--- config.mk ---
export PLATFORM = ihp-sg13g2
export DESIGN_NAME = zmc_wb_timer
export DESIGN_NICKNAME = d
export VERILOG_FILES = /design/src/rtl/zmc_pkg.sv /design/src/rtl/zmc_prescaler.sv /design/src/rtl/zmc_wb_timer.sv
export SDC_FILE = /design/constraint.sdc
export NUM_CORES = 1
export LEC_CHECK = 0
export BUFFER_PORTS_ARGS = -buffer_cell sg13g2_buf_2
export CAP_MARGIN = 40
export CORE_MARGIN = 24
export CORE_UTILIZATION = 30
export DETAILED_ROUTE_END_ITERATION = 7
export GPL_TIMING_DRIVEN = 1
export PLACE_DENSITY_LB_ADDON = 0.05
export SYNTH_ARGS = -nofsm -noshare
export SYNTH_HDL_FRONTEND = slang
export SYNTH_SLANG_ARGS = --single-unit
--- constraint.sdc ---
create_clock -name clk -period 1.5 [get_ports clk]
set_clock_uncertainty 0.05 [all_clocks]
set_input_delay 0.075 -clock clk [delete_from_list [all_inputs] [get_ports clk]]
set_output_delay 0.075 -clock clk [all_outputs]
set_load 0.05 [all_outputs]
--- src/rtl/zmc_pkg.sv ---
`default_nettype none
// ============================================================================
// Module  : zmc_pkg
// Brief   : Shared constants for the zmc Wishbone peripherals: bus widths,
//           timer register offsets and CTRL field positions.
// Revision: 1.0 - initial release
// ============================================================================
package zmc_pkg;

    // Bus widths (word addressed)
    localparam int ZMC_DW = 16;
    localparam int ZMC_AW = 16;

    // Timer register offsets within the 4-word window
    localparam logic [1:0] ZMC_TMR_CTRL   = 2'd0;
    localparam logic [1:0] ZMC_TMR_RELOAD = 2'd1;
    localparam logic [1:0] ZMC_TMR_COUNT  = 2'd2;
    localparam logic [1:0] ZMC_TMR_STATUS = 2'd3;

    // CTRL bit positions
    localparam int ZMC_CTRL_EN         = 0;
    localparam int ZMC_CTRL_AUTO       = 1;
    localparam int ZMC_CTRL_IE         = 2;
    localparam int ZMC_CTRL_PRESC_LSB  = 8;
    localparam int ZMC_CTRL_PRESC_MSB  = 15;

endpackage
`default_nettype wire

--- src/rtl/zmc_prescaler.sv ---
`default_nettype none
// ============================================================================
// Module  : zmc_prescaler
// Brief   : Free-running 0..i_term counter that emits a one-cycle tick on the
//           terminal value; held at zero while disabled or cleared.
// Revision: 1.0 - initial release
// ============================================================================
module zmc_prescaler #(
    parameter int PRESC_W = 8
) (
    input  logic               clk,
    input  logic               a_reset_l,
    input  logic               i_en,
    input  logic               i_clr,
    input  logic [PRESC_W-1:0] i_term,
    output logic               o_tick
);

    logic [PRESC_W-1:0] r_cnt;
    logic               w_term_hit;

    assign w_term_hit = (r_cnt == i_term);
    // A clear takes priority so a fresh enable never inherits a stale tick
    assign o_tick     = i_en & ~i_clr & w_term_hit;

    // Count up to the terminal value, wrap, and stay at zero while idle
    always_ff @(posedge clk) begin
        if (!a_reset_l) begin
            r_cnt <= '0;
        end else if (i_clr || !i_en || w_term_hit) begin
            r_cnt <= '0;
        end else begin
            r_cnt <= r_cnt + 1'b1;
        end
    end

endmodule
`default_nettype wire

--- src/rtl/zmc_wb_timer.sv ---
`default_nettype none
// ============================================================================
// Module  : zmc_wb_timer
// Brief   : Wishbone slave down-counter timer with prescaler, auto-reload and
//           level interrupt. Read data is zero outside the ack cycle so it can
//           be ORed onto the shared read bus.
// Revision: 1.0 - initial release
// ============================================================================
module zmc_wb_timer
    import zmc_pkg::*;
#(
    parameter logic [15:0] BASE_ADR = 16'hFF00,
    parameter int          PRESC_W  = 8
) (
    input  logic              clk,
    input  logic              a_reset_l,
    input  logic              wb_cyc_i,
    input  logic              wb_stb_i,
    input  logic              wb_we_i,
    input  logic [ZMC_AW-1:0] wb_adr_i,
    input  logic [ZMC_DW-1:0] wb_dat_i,
    output logic [ZMC_DW-1:0] wb_dat_o,
    output logic              wb_ack_o,
    input  logic              intr_ack_h,
    output logic              intr_h
);

    localparam int c_presc_fw = ZMC_CTRL_PRESC_MSB - ZMC_CTRL_PRESC_LSB + 1;

    // Bus state
    logic              r_ack;
    logic [ZMC_DW-1:0] r_dat;

    // Register file
    logic               r_en;
    logic               r_auto;
    logic               r_ie;
    logic [PRESC_W-1:0] r_presc;
    logic [ZMC_DW-1:0]  r_reload;
    logic [ZMC_DW-1:0]  r_count;
    logic               r_exp;
    logic               r_intr;

    // Decode and event wires
    logic              w_sel;
    logic              w_acc;
    logic              w_wr_ctrl;
    logic              w_wr_reload;
    logic              w_wr_status;
    logic              w_en_rise;
    logic              w_tick;
    logic              w_expire;
    logic              w_exp_clr;
    logic [c_presc_fw-1:0] w_presc_rd;
    logic [ZMC_DW-1:0] w_rdata;

    assign w_sel = wb_cyc_i & wb_stb_i & (wb_adr_i[15:2] == BASE_ADR[15:2]);
    // An access commits on the edge that raises ack, never on the drop cycle
    assign w_acc = w_sel & ~r_ack;

    assign w_wr_ctrl   = w_acc & wb_we_i & (wb_adr_i[1:0] == ZMC_TMR_CTRL);
    assign w_wr_reload = w_acc & wb_we_i & (wb_adr_i[1:0] == ZMC_TMR_RELOAD);
    assign w_wr_status = w_acc & wb_we_i & (wb_adr_i[1:0] == ZMC_TMR_STATUS);

    assign w_en_rise = w_wr_ctrl & wb_dat_i[ZMC_CTRL_EN] & ~r_en;
    assign w_expire  = w_tick & (r_count == '0);
    assign w_exp_clr = intr_ack_h | (w_wr_status & wb_dat_i[0]);

    generate
        if (PRESC_W < c_presc_fw) begin : g_presc_pad
            assign w_presc_rd = {{(c_presc_fw - PRESC_W){1'b0}}, r_presc};
        end else begin : g_presc_full
            assign w_presc_rd = r_presc[c_presc_fw-1:0];
        end
    endgenerate

    zmc_prescaler #(
        .PRESC_W (PRESC_W)
    ) u_presc (
        .clk       (clk),
        .a_reset_l (a_reset_l),
        .i_en      (r_en),
        .i_clr     (w_en_rise),
        .i_term    (r_presc),
        .o_tick    (w_tick)
    );

    // Read multiplexer over the four register words
    always_comb begin
        w_rdata = '0;
        case (wb_adr_i[1:0])
            ZMC_TMR_CTRL:   w_rdata = {w_presc_rd, 5'b0, r_ie, r_auto, r_en};
            ZMC_TMR_RELOAD: w_rdata = r_reload;
            ZMC_TMR_COUNT:  w_rdata = r_count;
            ZMC_TMR_STATUS: w_rdata = {15'b0, r_exp};
            default:        w_rdata = '0;
        endcase
    end

    // Single-cycle ack with registered read data, zero outside the ack cycle
    always_ff @(posedge clk) begin
        if (!a_reset_l) begin
            r_ack <= 1'b0;
            r_dat <= '0;
        end else begin
            r_ack <= w_acc;
            r_dat <= (w_acc && !wb_we_i) ? w_rdata : '0;
        end
    end

    // CTRL and RELOAD registers; a one-shot expiry overrides a same-cycle write
    always_ff @(posedge clk) begin
        if (!a_reset_l) begin
            r_en     <= 1'b0;
            r_auto   <= 1'b0;
            r_ie     <= 1'b0;
            r_presc  <= '0;
            r_reload <= 16'hFFFF;
        end else begin
            if (w_wr_ctrl) begin
                r_en    <= wb_dat_i[ZMC_CTRL_EN];
                r_auto  <= wb_dat_i[ZMC_CTRL_AUTO];
                r_ie    <= wb_dat_i[ZMC_CTRL_IE];
                r_presc <= wb_dat_i[ZMC_CTRL_PRESC_LSB +: PRESC_W];
            end
            if (w_expire && !r_auto) begin
                r_en <= 1'b0;
            end
            if (w_wr_reload) begin
                r_reload <= wb_dat_i;
            end
        end
    end

    // Down-counter: load on enable, decrement per tick, reload or park at zero
    always_ff @(posedge clk) begin
        if (!a_reset_l) begin
            r_count <= '0;
        end else if (w_en_rise) begin
            r_count <= r_reload;
        end else if (w_tick) begin
            if (r_count != '0) begin
                r_count <= r_count - 1'b1;
            end else if (r_auto) begin
                r_count <= r_reload;
            end
        end
    end

    // Expiry flag (set beats clear) and the registered interrupt level
    always_ff @(posedge clk) begin
        if (!a_reset_l) begin
            r_exp  <= 1'b0;
            r_intr <= 1'b0;
        end else begin
            if (w_expire) begin
                r_exp <= 1'b1;
            end else if (w_exp_clr) begin
                r_exp <= 1'b0;
            end
            r_intr <= r_exp & r_ie;
        end
    end

    assign wb_ack_o = r_ack;
    assign wb_dat_o = r_dat;
    assign intr_h   = r_intr;

endmodule
`default_nettype wire
=== After elaboration in Yosys (flattened, before gate mapping) ===
Cells that the tools add are included.

* Output and inout bits: 18
* Register bits after elaboration: 70

* Eq/ne operators: 5
* Reductions and logical operators: 17
* Add/subtract/negate cells: 2
* Muxes and demuxes: 7
* Bitwise logic cells: 19

{| class="wikitable"
|+ Operators with widths
! kind !! number
|-
| 16-bit two-way mux || 4
|-
| 16-bit one-hot mux with 4 select lines || 1
|-
| 16-bit zero test || 1
|-
| 16-bit nonzero test || 1
|-
| 16-bit by 1-bit subtractor with 16-bit output, second input constant || 1
|-
| 1-bit AND || 14
|-
| 14-bit == test, second input constant || 1
|-
| 8-bit by 1-bit adder with 8-bit output, second input constant || 1
|-
| 8-bit == test || 1
|-
| 2-bit == test, second input constant || 2
|-
| 1-bit NOT || 4
|-
| 2-bit AND reduction || 2
|-
| 2-bit nonzero test || 2
|-
| 2-bit OR reduction || 2
|-
| 1-bit zero test || 3
|-
| 3-bit nonzero test || 1
|-
| 2-bit by 1-bit == test with 1-bit output, second input constant || 1
|-
| 1-bit logical AND || 2
|-
| 2-bit zero test || 1
|-
| 1-bit logical OR || 2
|-
| 1-bit two-way mux || 2
|-
| 1-bit OR || 1
|}

=== Longest topological paths before layout ===
Gate-level depths: netlist (run 1).

* Depth after elaboration: 13
* Gate-level depth with buffers: 9
* Mapped depth without buffers: 6

=== By module ===
From an unflattened synthesis (run 1), not the netlist that was laid out.

* Cells, all modules: 408
* Area, all modules: 6710.7 µm²

{| class="wikitable"
|+ By module, submodules not included
! module !! times used !! cells an instance !! seq. area each (µm²) !! area an instance (µm²)
|-
| zmc_wb_timer || 1 || 362 || 3037.3 || 5905.2
|-
| zmc_prescaler || 1 || 46 || 391.9 || 805.6
|}

=== Worst setup path before layout (run 1) ===
No wires, ideal clock.

* Kind: register -> register
* Start point: register r_ack (netlist: wb_ack_o)
* End point: register r_auto
* Arrival time: 1276 ps
* Setup time: 117 ps
* Cell stages (with the launch flop): 8
* Required time: 1333 ps
* Clock period less this slack: 1443 ps
* Slack: 57 ps
* Cell sequence: dfrbpq_1 > or2_1 > nor4_2 > and2_2 > nand3_1 > buf_4 > mux2_1 > and2_1

* Cells in the longest elaborated chain, start to end: 4

{| class="wikitable"
|+ Ends and longest elaborated chain
! what !! line !! text
|-
| start, declared || zmc_wb_timer.sv:31 || <nowiki>logic r_ack;</nowiki>
|-
| start signal, assigned || zmc_wb_timer.sv:106 || <nowiki>r_ack <= w_acc;</nowiki>
|-
| 1-bit NOT || zmc_wb_timer.sv:59 || <nowiki>assign w_acc = w_sel & ~r_ack;</nowiki>
|-
| 1-bit AND || zmc_wb_timer.sv:59 ||
|-
| 1-bit AND (2 in a row) || zmc_wb_timer.sv:61 || <nowiki>assign w_wr_ctrl = w_acc & wb_we_i & (wb_adr_i[1:0] == ZMC_TMR_CTRL);</nowiki>
|-
| end signal, assigned || zmc_wb_timer.sv:122 || <nowiki>r_auto <= wb_dat_i[ZMC_CTRL_AUTO];</nowiki>
|-
| end, declared || zmc_wb_timer.sv:36 || <nowiki>logic r_auto;</nowiki>
|}

Every way passes these cells.
A chain may end at the register's enable or synchronous reset.

=== Worst setup path after layout (run 1) ===
* Start point: register r_presc[2]
* End point: register r_count[13]

* Cells in the longest elaborated chain, start to end: 4

{| class="wikitable"
|+ Ends and longest elaborated chain
! what !! line !! text
|-
| start, declared || zmc_wb_timer.sv:38 || <nowiki>logic [PRESC_W-1:0] r_presc;</nowiki>
|-
| start signal, assigned || zmc_wb_timer.sv:124 || <nowiki>r_presc <= wb_dat_i[ZMC_CTRL_PRESC_LSB +: PRESC_W];</nowiki>
|-
| 8-bit == test || zmc_prescaler.sv:22 || <nowiki>assign w_term_hit = (r_cnt == i_term);</nowiki>
|-
| 1-bit AND || zmc_prescaler.sv:24 || <nowiki>assign o_tick = i_en & ~i_clr & w_term_hit;</nowiki>
|-
| 2-bit nonzero test (no line) || n/a ||
|-
| 2-bit AND reduction (no line) || n/a ||
|-
| end signal, assigned || zmc_wb_timer.sv:140 || <nowiki>r_count <= r_reload;</nowiki>
|-
| end signal, assigned || zmc_wb_timer.sv:143 || <nowiki>r_count <= r_count - 1'b1;</nowiki>
|-
| end signal, assigned || zmc_wb_timer.sv:145 || <nowiki>r_count <= r_reload;</nowiki>
|-
| end, declared || zmc_wb_timer.sv:40 || <nowiki>logic [ZMC_DW-1:0] r_count;</nowiki>
|}

Every way passes these cells.

==> results of run 1 <==
through the flow:
stage / util, % / setup TNS [ps] / total power (W)
2_1_floorplan: - / 0 / 0.00255
3_3_place_gp: 36.6 / 0 / 0.00260
3_5_place_dp: 36.6 / -12.8 / 0.00260
4_1_cts: 41.7 / 0 / 0.00494
5_1_grt: 41.8 / 0 / 0.00505
6_report: 41.8 / 0 / 0.00489
registers in the layout, summed over array words and instances, names as in the netlist:
| register | cells |
|---|---|
| r_en | 1 |
| r_reload | 16 |
| wb_ack_o | 1 |
| r_ie | 1 |
| r_presc | 8 |
| wb_dat_o | 16 |
| u_presc.r_cnt | 8 |
| r_auto | 1 |
| r_exp | 1 |
| intr_h | 1 |
| r_count | 16 |
metal layers:
metal   share of wire, %  vias to the layer above  global-route usage, %
Metal1                 -                     1845                      -
Metal2                54                     1498                   13.8
Metal3                46                       18                   9.61
Metal4              0.30                        0                      0
Metal5                 0                        -                      0
cells in the mapped netlist, types with 2 or more instances:
cell type	number
or3_1	5
or4_1	4
nor2_1	33
buf_2	9
inv_1	11
or2_1	3
a21oi_1	23
o21ai_1	25
nand4_1	4
nor2b_1	5
xor2_1	12
dfrbpq_1	70
a22oi_1	16
nand2_1	46
a21o_1	6
nand3_1	41
mux2_1	20
buf_1	16
and2_1	18
nand3b_1	2
xnor2_1	3
nor3_1	11
buf_4	2
and3_1	6
nor4_1	8
repair_timing:
item / in CTS / in global routing
endpoints found under the hold margin: 24 / 0
resized for setup: 1 / 4
hold buffers: 19 / 0
endpoints found under the setup margin: 2 / 12
pin swaps: 0 / 3
logic make-up (layout without fill, tap and decap cells):
group	after synthesis	in the layout
AND/OR/NAND/NOR	193	193
multiplexers	21	21
other	1	70
flip-flops	70	70
AO/OA/AOI/OAI	72	72
XOR/XNOR	15	15
buffers and inverters	38	184
layout make-up:
cell class	instances	area, sq um
Fill cell	1402	12900
Sequential cell	70	3430
Tie cell	70	508
Timing Repair Buffer	146	1360
Clock buffer	17	749
Clock inverter	10	54.4
Multi-Input combinational cell	301	3090
Inverter	11	59.9
cell usage in the layout (no fill, tap or decap), drive strengths merged, types with 9 or more instances in the layout:
| master | netlist | final |
|---|---|---|
| o21ai | 25 | 25 |
| nor3 | 12 | 12 |
| nor4 | 9 | 9 |
| dfrbpq | 70 | 70 |
| nor2 | 34 | 34 |
| and2 | 19 | 19 |
| mux2 | 20 | 20 |
| nand3 | 41 | 41 |
| nand2 | 46 | 46 |
| a22oi | 16 | 16 |
| inv | 11 | 21 |
| buf | 27 | 144 |
| a21oi | 24 | 24 |
| dlygate4sd3 | 0 | 19 |
| tiehi | 1 | 70 |
| xor2 | 12 | 12 |
critical path, stage by stage (launching register included):
cell	delay (ps)
dfrbpq_1	200
xor2_1	120
nor4_2	190
nand3_1	190
buf_2	140
or4_1	220
nand4_1	60
nand3_1	80
final timing paths:
kind,startpoint,to,cells past startpoint
max,r_presc[2],r_count[13],7
min,wb_adr_i[0],r_exp,4
max reg2reg,r_presc[2],r_count[13],7
min reg2reg,r_exp,intr_h,1
where the power goes:
part           switching [W]  internal [W]
clock network       0.000667       0.00161
logic              0.0000743     0.0000731
registers      0.00000000206       0.00246
==> impl_metrics.json, run 1 <==
{
  "status": "finished with violations",
  "violations": "max-fanout violations",
  "final_nets": 655,
  "synth_top_area_share_pct": 50.5,
  "setup_viol": 0,
  "crit_required_ps": 1620,
  "wl_per_cell_um": 25.5,
  "gp_congestion": 0.482,
  "syn_to_final_growth_pct": 36.2,
  "synth-simple-area-share_pct": 25.5,
  "tritoncts": "built",
  "worst_pin_slew_ps": 348,
  "synth_compound_area_share_pct": 10.5,
  "yosysWarningCount": 1,
  "cp-end-kind": "flip-flop",
  "drive_above_1_share_pct": 15.2,
  "fin_crit_sh_pct": 91.8,
  "nWellTaps": 0,
  "grt_usage_pct": 5.74,
  "grt_max_degree": 17,
  "cp_max_fo": 5,
  "grt_pass1_vias": 3659,
  "hold_viol_final": 0,
  "postSynthRegisterBits": 70,
  "max_freq_mhz": 726,
  "finalMaxSlewViolations": 0,
  "powerDensity_nw_per_um2": 529,
  "placed_area_sq_um": 8110,
  "period_minus_slack_ps": 1380,
  "core_sq_um": 22100,
  "port_buffers": 55,
  "placedCellCount": 579,
  "diodes": 0,
  "synthXorXnorAreaFrac_pct": 3.21,
  "wirelength_mm": 16.0,
  "start_util_pct": 30.7,
  "drt_iter0_drc": 104,
  "cts-buffers-inserted": 17,
  "clock-sinks": 70,
  "clkTransAtPathRegs_ps": 30,
  "final_cells": 625,
  "crit_arrival_ps": 1500,
  "grt_pass1_wl_mm": 24.9,
  "postCtsSetupBuffers": 0,
  "io_pins": 56,
  "route.vias.total": 3361,
  "die_w_um": 198,
  "dieArea_sq_um": 39400,
  "clock_path_buffers": 2,
  "via_per_inst": 5.38,
  "dp_slack_ps": -10.7,
  "drt_pass1_iterations": 4,
  "root_buffer": "buf_8",
  "synth.distinct_cells": 36,
  "min_path_type": "in -> reg",
  "drv_fanout": 1,
  "max_slew_margin_pct": 86.1,
  "grt.overflow.total": 0,
  "synthCells": 410,
  "htree_levels": 4,
  "peakVddDrop_mv": 10.5,
  "drt-metal2-wl_mm": 8.60,
  "dr_wl_metal3_mm": 7.32,
  "avgSynthCellArea_sq_um": 16.6,
  "yosys.area.top_type": "dfrbpq_1",
  "netlist_area_sq_um": 6790,
  "synth_ff_type": "dfrbpq_1",
  "dp.final_hpwl_mm": 12.9,
  "whs_ps": 71.8,
  "clkLatencyLatePin_ps": 300,
  "synth_comb_area_leader": "simple AND/OR/NAND/NOR gates",
  "fin_area_sq_um": 9250,
  "die_h_um": 198,
  "synth_seq_area_share_pct": 50.5,
  "rows": 39,
  "ant_nets": 0,
  "r2r_slack_ps": 120,
  "setup_slack_ps": 123,
  "synth.area.mux_share_pct": 5.91,
  "drc_errors": 0,
  "leakagePower_nw": 853,
  "ys_top_cells_by_area": "dfrbpq_1, nand3_1, mux2_1",
  "rsz0062_at_grt": "false",
  "critPathLaunchType": "flip-flop",
  "antenna_found_initial": 0,
  "maxCapViolations": 0,
  "metal4_length_um": 48,
  "critPathKind": "reg -> reg"
}
No activity file was read; power rests on OpenSTA's default activity.
==> run 2, diff against run 1 <==
--- a/config.mk
+++ b/config.mk
@@ -14,4 +14,5 @@
 export PLACE_DENSITY_LB_ADDON = 0.05
 export SYNTH_ARGS = -nofsm -noshare
 export SYNTH_HDL_FRONTEND = slang
+export SYNTH_HIERARCHICAL = 1
 export SYNTH_SLANG_ARGS = --single-unit
==> run 2 against run 1 <==
Net effect: the run still ends with max-fanout violations unresolved; via count increased by 3.7%; sequential share of layout area down 1.8 points; worst hold slack gained 46 ps; setup slack worse by 110 ps; utilization up 3.6 points; die area is 0.87% lower; largest cell class unchanged.
==> impl_metrics.json, run 2 <==
{
  "status": "finished with violations",
  "violations": "max-fanout violations",
  "peakVddDrop_mv": 9.36,
  "drc_errors": 0,
  "ys_top_cells_by_area": "dfrbpq_1, nand2_1, mux2_1",
  "netlist_area_sq_um": 6710,
  "cp-end-kind": "flip-flop",
  "route.vias.total": 3485,
  "dp.final_hpwl_mm": 13.3,
  "synthCells": 408,
  "cp_max_fo": 5,
  "dieArea_sq_um": 39000,
  "yosysWarningCount": 4,
  "drt_iter0_drc": 133,
  "clock_path_buffers": 2,
  "antenna_found_initial": 0,
  "min_path_type": "in -> reg",
  "drt-metal2-wl_mm": 8.80,
  "rsz0062_at_grt": "true",
  "die_h_um": 198,
  "setup_viol": 0,
  "synth_compound_area_share_pct": 10.4,
  "powerDensity_nw_per_um2": 511,
  "worst_pin_slew_ps": 392,
  "rows": 38,
  "wl_per_cell_um": 25.8,
  "final_common_cell": "buf_2",
  "synth_commonest_cells": "dfrbpq_1, nand2_1, nor2_1",
  "cts-buffers-inserted": 17,
  "p_seq_share_pct": 49.6,
  "avgSynthCellArea_sq_um": 16.4,
  "synth.area.mux_share_pct": 5.43,
  "grt_usage_pct": 5.90,
  "grt_pass1_vias": 3771,
  "syn_to_final_growth_pct": 45.0,
  "grt_max_degree": 17,
  "most-common-layout-cells": "buf_2, tiehi, buf_1, dfrbpq_1, nand2_1",
  "synth.distinct_cells": 35,
  "crit_required_ps": 1610,
  "final_nets": 681,
  "pwr-share-comb_pct": 3.2,
  "yosys.area.top_type": "dfrbpq_1",
  "maxCapViolations": 0,
  "core_sq_um": 21400,
  "via_per_inst": 5.31,
  "clkTransAtPathRegs_ps": 30,
  "n_fill_cell": 1355,
  "dr_wl_metal3_mm": 7.99,
  "period_minus_slack_ps": 1480,
  "gp_congestion": 0.513,
  "placedCellCount": 589,
  "p_int_w": 0.00419,
  "io_pins": 56,
  "clockPowerShare_pct": 47.2,
  "postSynthRegisterBits": 70,
  "htree_levels": 4,
  "max_slew_margin_pct": 84.4,
  "fin_crit_sh_pct": 98.9,
  "p_switching_w": 0.000777,
  "hold_viol_final": 0,
  "port_buffers": 55,
  "leakagePower_nw": 781,
  "setup-tns-final_ps": 0,
  "clkLatencyLatePin_ps": 300,
  "clock-sinks": 70,
  "final_core_util_pct": 45.4,
  "tritoncts": "built",
  "synth-simple-area-share_pct": 25.6,
  "drv_fanout": 1,
  "synth_seq_area_share_pct": 51.1,
  "critPathKind": "reg -> reg",
  "yosysMostFrequentCell": "dfrbpq_1",
  "max_freq_mhz": 674,
  "p_sw_share_pct": 15.6,
  "synth_top_area_share_pct": 51.1,
  "nWellTaps": 0,
  "area.sequential_sq_um": 3430,
  "start_util_pct": 31.3,
  "die_w_um": 198,
  "drt_pass1_iterations": 4,
  "finalMaxSlewViolations": 0,
  "grt.overflow.total": 0,
  "crit_arrival_ps": 1600,
  "drive_above_1_share_pct": 21.0,
  "synthXorXnorAreaFrac_pct": 3.24,
  "multi_input_area_sq_um": 3110,
  "metal4_length_um": 132,
  "grt_pass1_wl_mm": 25.6,
  "diodes": 0,
  "final_cells": 656,
  "synth_ff_type": "dfrbpq_1",
  "synth_comb_area_leader": "simple AND/OR/NAND/NOR gates",
  "wirelength_mm": 16.9,
  "critPathLaunchType": "flip-flop",
  "ant_nets": 0,
  "root_buffer": "buf_8"
}
run 2: path summary, 6_finish.rpt:
check | from | end | slack, ps | depth (start not counted)
setup reg to reg | r_presc[6] | r_count[14] | 20 | 10
hold / removal | wb_we_i | r_exp | 120 | 5
setup / recovery | r_presc[6] | r_count[14] | 20 | 10
hold reg to reg | r_exp | intr_h | 260 | 1
run 2: logic make-up (layout without fill, tap and decap cells):
family | count (synthesis) | in the layout
mux | 19 | 19
flops | 70 | 70
compound gates | 67 | 67
buf+inv | 37 | 217
simple gates | 198 | 198
other cells | 2 | 70
xor+xnor | 15 | 15
run 2: stage by stage:
| stage | worst slack, ps | total power (W) | cell area, sq um | hold WS, ps |
|---|---|---|---|---|
| 2_1_floorplan | 47.8 | 0.00255 | 7210 | 121 |
| 3_3_place_gp | -84.8 | 0.00261 | 8210 | 208 |
| 3_5_place_dp | -126 | 0.00261 | 8210 | 210 |
| 4_1_cts | -9.33 | 0.00501 | 9380 | 110 |
| 5_1_grt | -115 | 0.00511 | 9730 | 116 |
| 6_report | 16.0 | 0.00497 | 9730 | 118 |
run 2: repair_timing:
action / CTS / global route
setup endpoints to repair: 23 / 55
setup buffers: 3 / 16
gates resized for setup: 1 / 44
endpoints found under the hold margin: 29 / 0
pin swaps: 2 / 13
hold buffers: 18 / 0
run 2: power groups by stage:
stage          clock (W)  combinational [W]  sequential, W
4_1_cts          0.00239           0.000153        0.00246
3_3_place_gp           0           0.000123        0.00249
5_1_grt          0.00247           0.000173        0.00246
2_1_floorplan          0          0.0000608        0.00249
6_report         0.00235           0.000157        0.00246
3_5_place_dp           0           0.000124        0.00249
run 2: cell type report:
| type | count | area share, % |
|---|---|---|
| clock inverters | 10 | 0.559 |
| tie cells | 70 | 5.22 |
| inverters | 15 | 0.839 |
| repair buffers | 170 | 18.1 |
| multi-input cells | 299 | 32.0 |
| flip-flops and latches | 70 | 35.3 |
| clock buffers | 22 | 8.08 |
run 2: worst max-delay path, stage by stage, from the launching register on:
cell      delay [ps]
dfrbpq_1         180
xnor2_1          100
nand4_1          130
buf_2            120
nor4_2           150
buf_2            140
nand3_1          150
buf_1            100
and2_1            70
a21oi_1           70
a221oi_1          80
run 2: layer usage:
metal	track usage [%]	share of wire, %
Metal4	0	0.78
Metal5	0	0.083
Metal3	10.2	47
Metal2	13.7	52
==> run 3, diff against run 2 <==
--- a/config.mk
+++ b/config.mk
@@ -9,10 +9,10 @@
 export CAP_MARGIN = 40
 export CORE_MARGIN = 24
 export CORE_UTILIZATION = 30
+export CTS_BUF_LIST = sg13g2_buf_4
 export DETAILED_ROUTE_END_ITERATION = 7
 export GPL_TIMING_DRIVEN = 1
 export PLACE_DENSITY_LB_ADDON = 0.05
 export SYNTH_ARGS = -nofsm -noshare
 export SYNTH_HDL_FRONTEND = slang
-export SYNTH_HIERARCHICAL = 1
 export SYNTH_SLANG_ARGS = --single-unit
==> constraint.sdc (replaced) <==
create_clock -name clk -period 1.47 [get_ports clk]
set_clock_uncertainty 0.05 [all_clocks]
set_input_delay 0.0735 -clock clk [delete_from_list [all_inputs] [get_ports clk]]
set_output_delay 0.0735 -clock clk [all_outputs]
set_load 0.05 [all_outputs]
==> run 3 against run 2 <==
Net effect: the run still ends with max-fanout violations unresolved; combinational power fell by 4%; setup slack better by 62 ps; largest cell class unchanged; utilization is 5.4 points lower; sequential share of layout area increased by 3.5 points; count of clock-buffer cells in the layout fell by 5; final area fell by 8.9%; clock power decreased by 61%; power down 28%; sequential power grew 2%; critical path depth decreased by 2; maximum frequency is 6.6% higher; register-to-register slack improved by 60 ps.
==> impl_metrics.json, run 3 (synthesis gave the netlist of run 1 again) <==
{
  "reg2regPathDepth": 8,
  "crit_slowest_cell": "dfrbpq_1",
  "cp-end-kind": "flip-flop",
  "clkTransAtPathRegs_ps": 50,
  "min_to": "wb_dat_o[2]",
  "max_freq_mhz": 719,
  "antenna_found_initial": 0,
  "crit_required_ps": 1600,
  "rows": 39,
  "cp.depth": 8,
  "drt_iter0_drc": 94,
  "final_common_cell": "tiehi",
  "r2r_slack_ps": 80,
  "violations": "max-fanout violations",
  "via_per_inst": 5.45,
  "drv_fanout": 1,
  "placedCellCount": 583,
  "hold_path_depth": 4,
  "syn_to_final_growth_pct": 30.5,
  "powerDensity_nw_per_um2": 403,
  "wirelength_mm": 16.2,
  "final_core_util_pct": 40.0,
  "slowest_delay_ps": 190,
  "grt_usage_pct": 5.84,
  "drive_above_1_share_pct": 16.2,
  "grt.overflow.total": 0,
  "ant_nets": 0,
  "clock_path_buffers": 2,
  "finalMaxSlewViolations": 0,
  "wl_per_cell_um": 25.6,
  "fin_crit_sh_pct": 94.7,
  "port_buffers": 55,
  "most-common-layout-cells": "tiehi, buf_2, dfrbpq_1",
  "clock-sinks": 70,
  "final_nets": 664,
  "nWellTaps": 0,
  "route.vias.total": 3454,
  "drc_errors": 0,
  "grt_pass1_wl_mm": 25.2,
  "critPathTopFamily": "simple AND/OR/NAND/NOR gates",
  "clkLatencyLatePin_ps": 300,
  "root_buffer": "buf_4",
  "critPathLaunchType": "flip-flop",
  "core_sq_um": 22100,
  "hold_viol_final": 0,
  "diodes": 0,
  "path_buf_inv": 2,
  "die_w_um": 198,
  "crit_arrival_ps": 1520,
  "cp_cell_sequence": "xor2_1, nor4_2, buf_2, nand3_1, buf_1, or3_1, or4_1, nand3_1",
  "reg2reg_to": "r_count[13]",
  "r2r-start": "r_presc[7]",
  "final_cells": 634,
  "leakagePower_nw": 854,
  "cts-buffers-inserted": 17,
  "cp_max_fo": 4,
  "peakVddDrop_mv": 4.05,
  "dp.final_hpwl_mm": 13.0,
  "max_slew_margin_pct": 86.2,
  "grt_max_degree": 17,
  "die_h_um": 198,
  "worst_pin_slew_ps": 346,
  "status": "finished with violations",
  "grt_pass1_vias": 3730,
  "io_pins": 56,
  "placed_area_sq_um": 8160,
  "period_minus_slack_ps": 1390,
  "min_path_type": "in -> reg",
  "htree_levels": 4,
  "rsz0062_at_grt": "true",
  "maxCapViolations": 0,
  "min_from": "wb_adr_i[0]",
  "dieArea_sq_um": 39400,
  "fin_area_sq_um": 8860,
  "gp_congestion": 0.480,
  "drt_pass1_iterations": 4,
  "start_util_pct": 30.7,
  "critPathKind": "reg -> reg",
  "tritoncts": "built",
  "setup_viol": 0,
  "crit_top_cell": "nand3_1"
}
-- run 3: report_power, final --
part / internal (W) / switching [W]
combinational: 0.0000746 / 0.0000762
sequential: 0.00251 / 0.00000000220
clock: 0.000441 / 0.000475
-- run 3: worst max-delay path by stage --
stage | start | endpoint
3_5_place_dp | u_presc.r_cnt[4] | r_count[13]
2_1_floorplan | wb_ack_o | r_auto
5_1_grt | r_presc[1] | r_count[13]
3_3_place_gp | r_presc[4] | r_count[13]
6_report | r_presc[7] | r_count[13]
4_1_cts | wb_ack_o | r_presc[0]
-- run 3: per-layer routing --
metal   track usage [%]  wire [um]
Metal2             13.8       8490
Metal3             9.98       7540
Metal4                0        203
Metal5                0          0
-- run 3: what timing repair did --
action	CTS	global route
endpoints found under the hold margin	29	0
resized for setup	1	8
hold buffers	19	0
setup buffers	0	5
endpoints found under the setup margin	4	43
pin swaps	0	10
-- run 3: metrics by stage --
| step | hold WS (ps) | TNS [ps] | total power, W | worst slack [ps] |
|---|---|---|---|---|
| floorplan | 146 | 0 | 0.00260 | 27.4 |
| global placement | 218 | 0 | 0.00266 | 9.96 |
| detailed placement | 217 | -4.14 | 0.00266 | -4.14 |
| CTS | 45.0 | 0 | 0.00362 | 17.3 |
| global route | 44.8 | -29.7 | 0.00373 | -11.0 |
| finish | 82.5 | 0 | 0.00357 | 78.3 |
-- run 3: worst reg2reg max path, stage by stage (launching register included) --
cell and delay [ps]:
dfrbpq_1 190, xor2_1 110, nor4_2 150, buf_2 120, nand3_1 140, buf_1 110, or3_1 180, or4_1 180
nand3_1 50
-- run 3: final cells by class --
type | instances | area [sq um]
clock buffer | 17 | 247
clock inverter | 10 | 54.4
fill | 1468 | 13300
inverter | 11 | 59.9
multi-input combinational | 301 | 3110
sequential | 70 | 3430
tie | 70 | 508
timing repair buffer | 155 | 1450
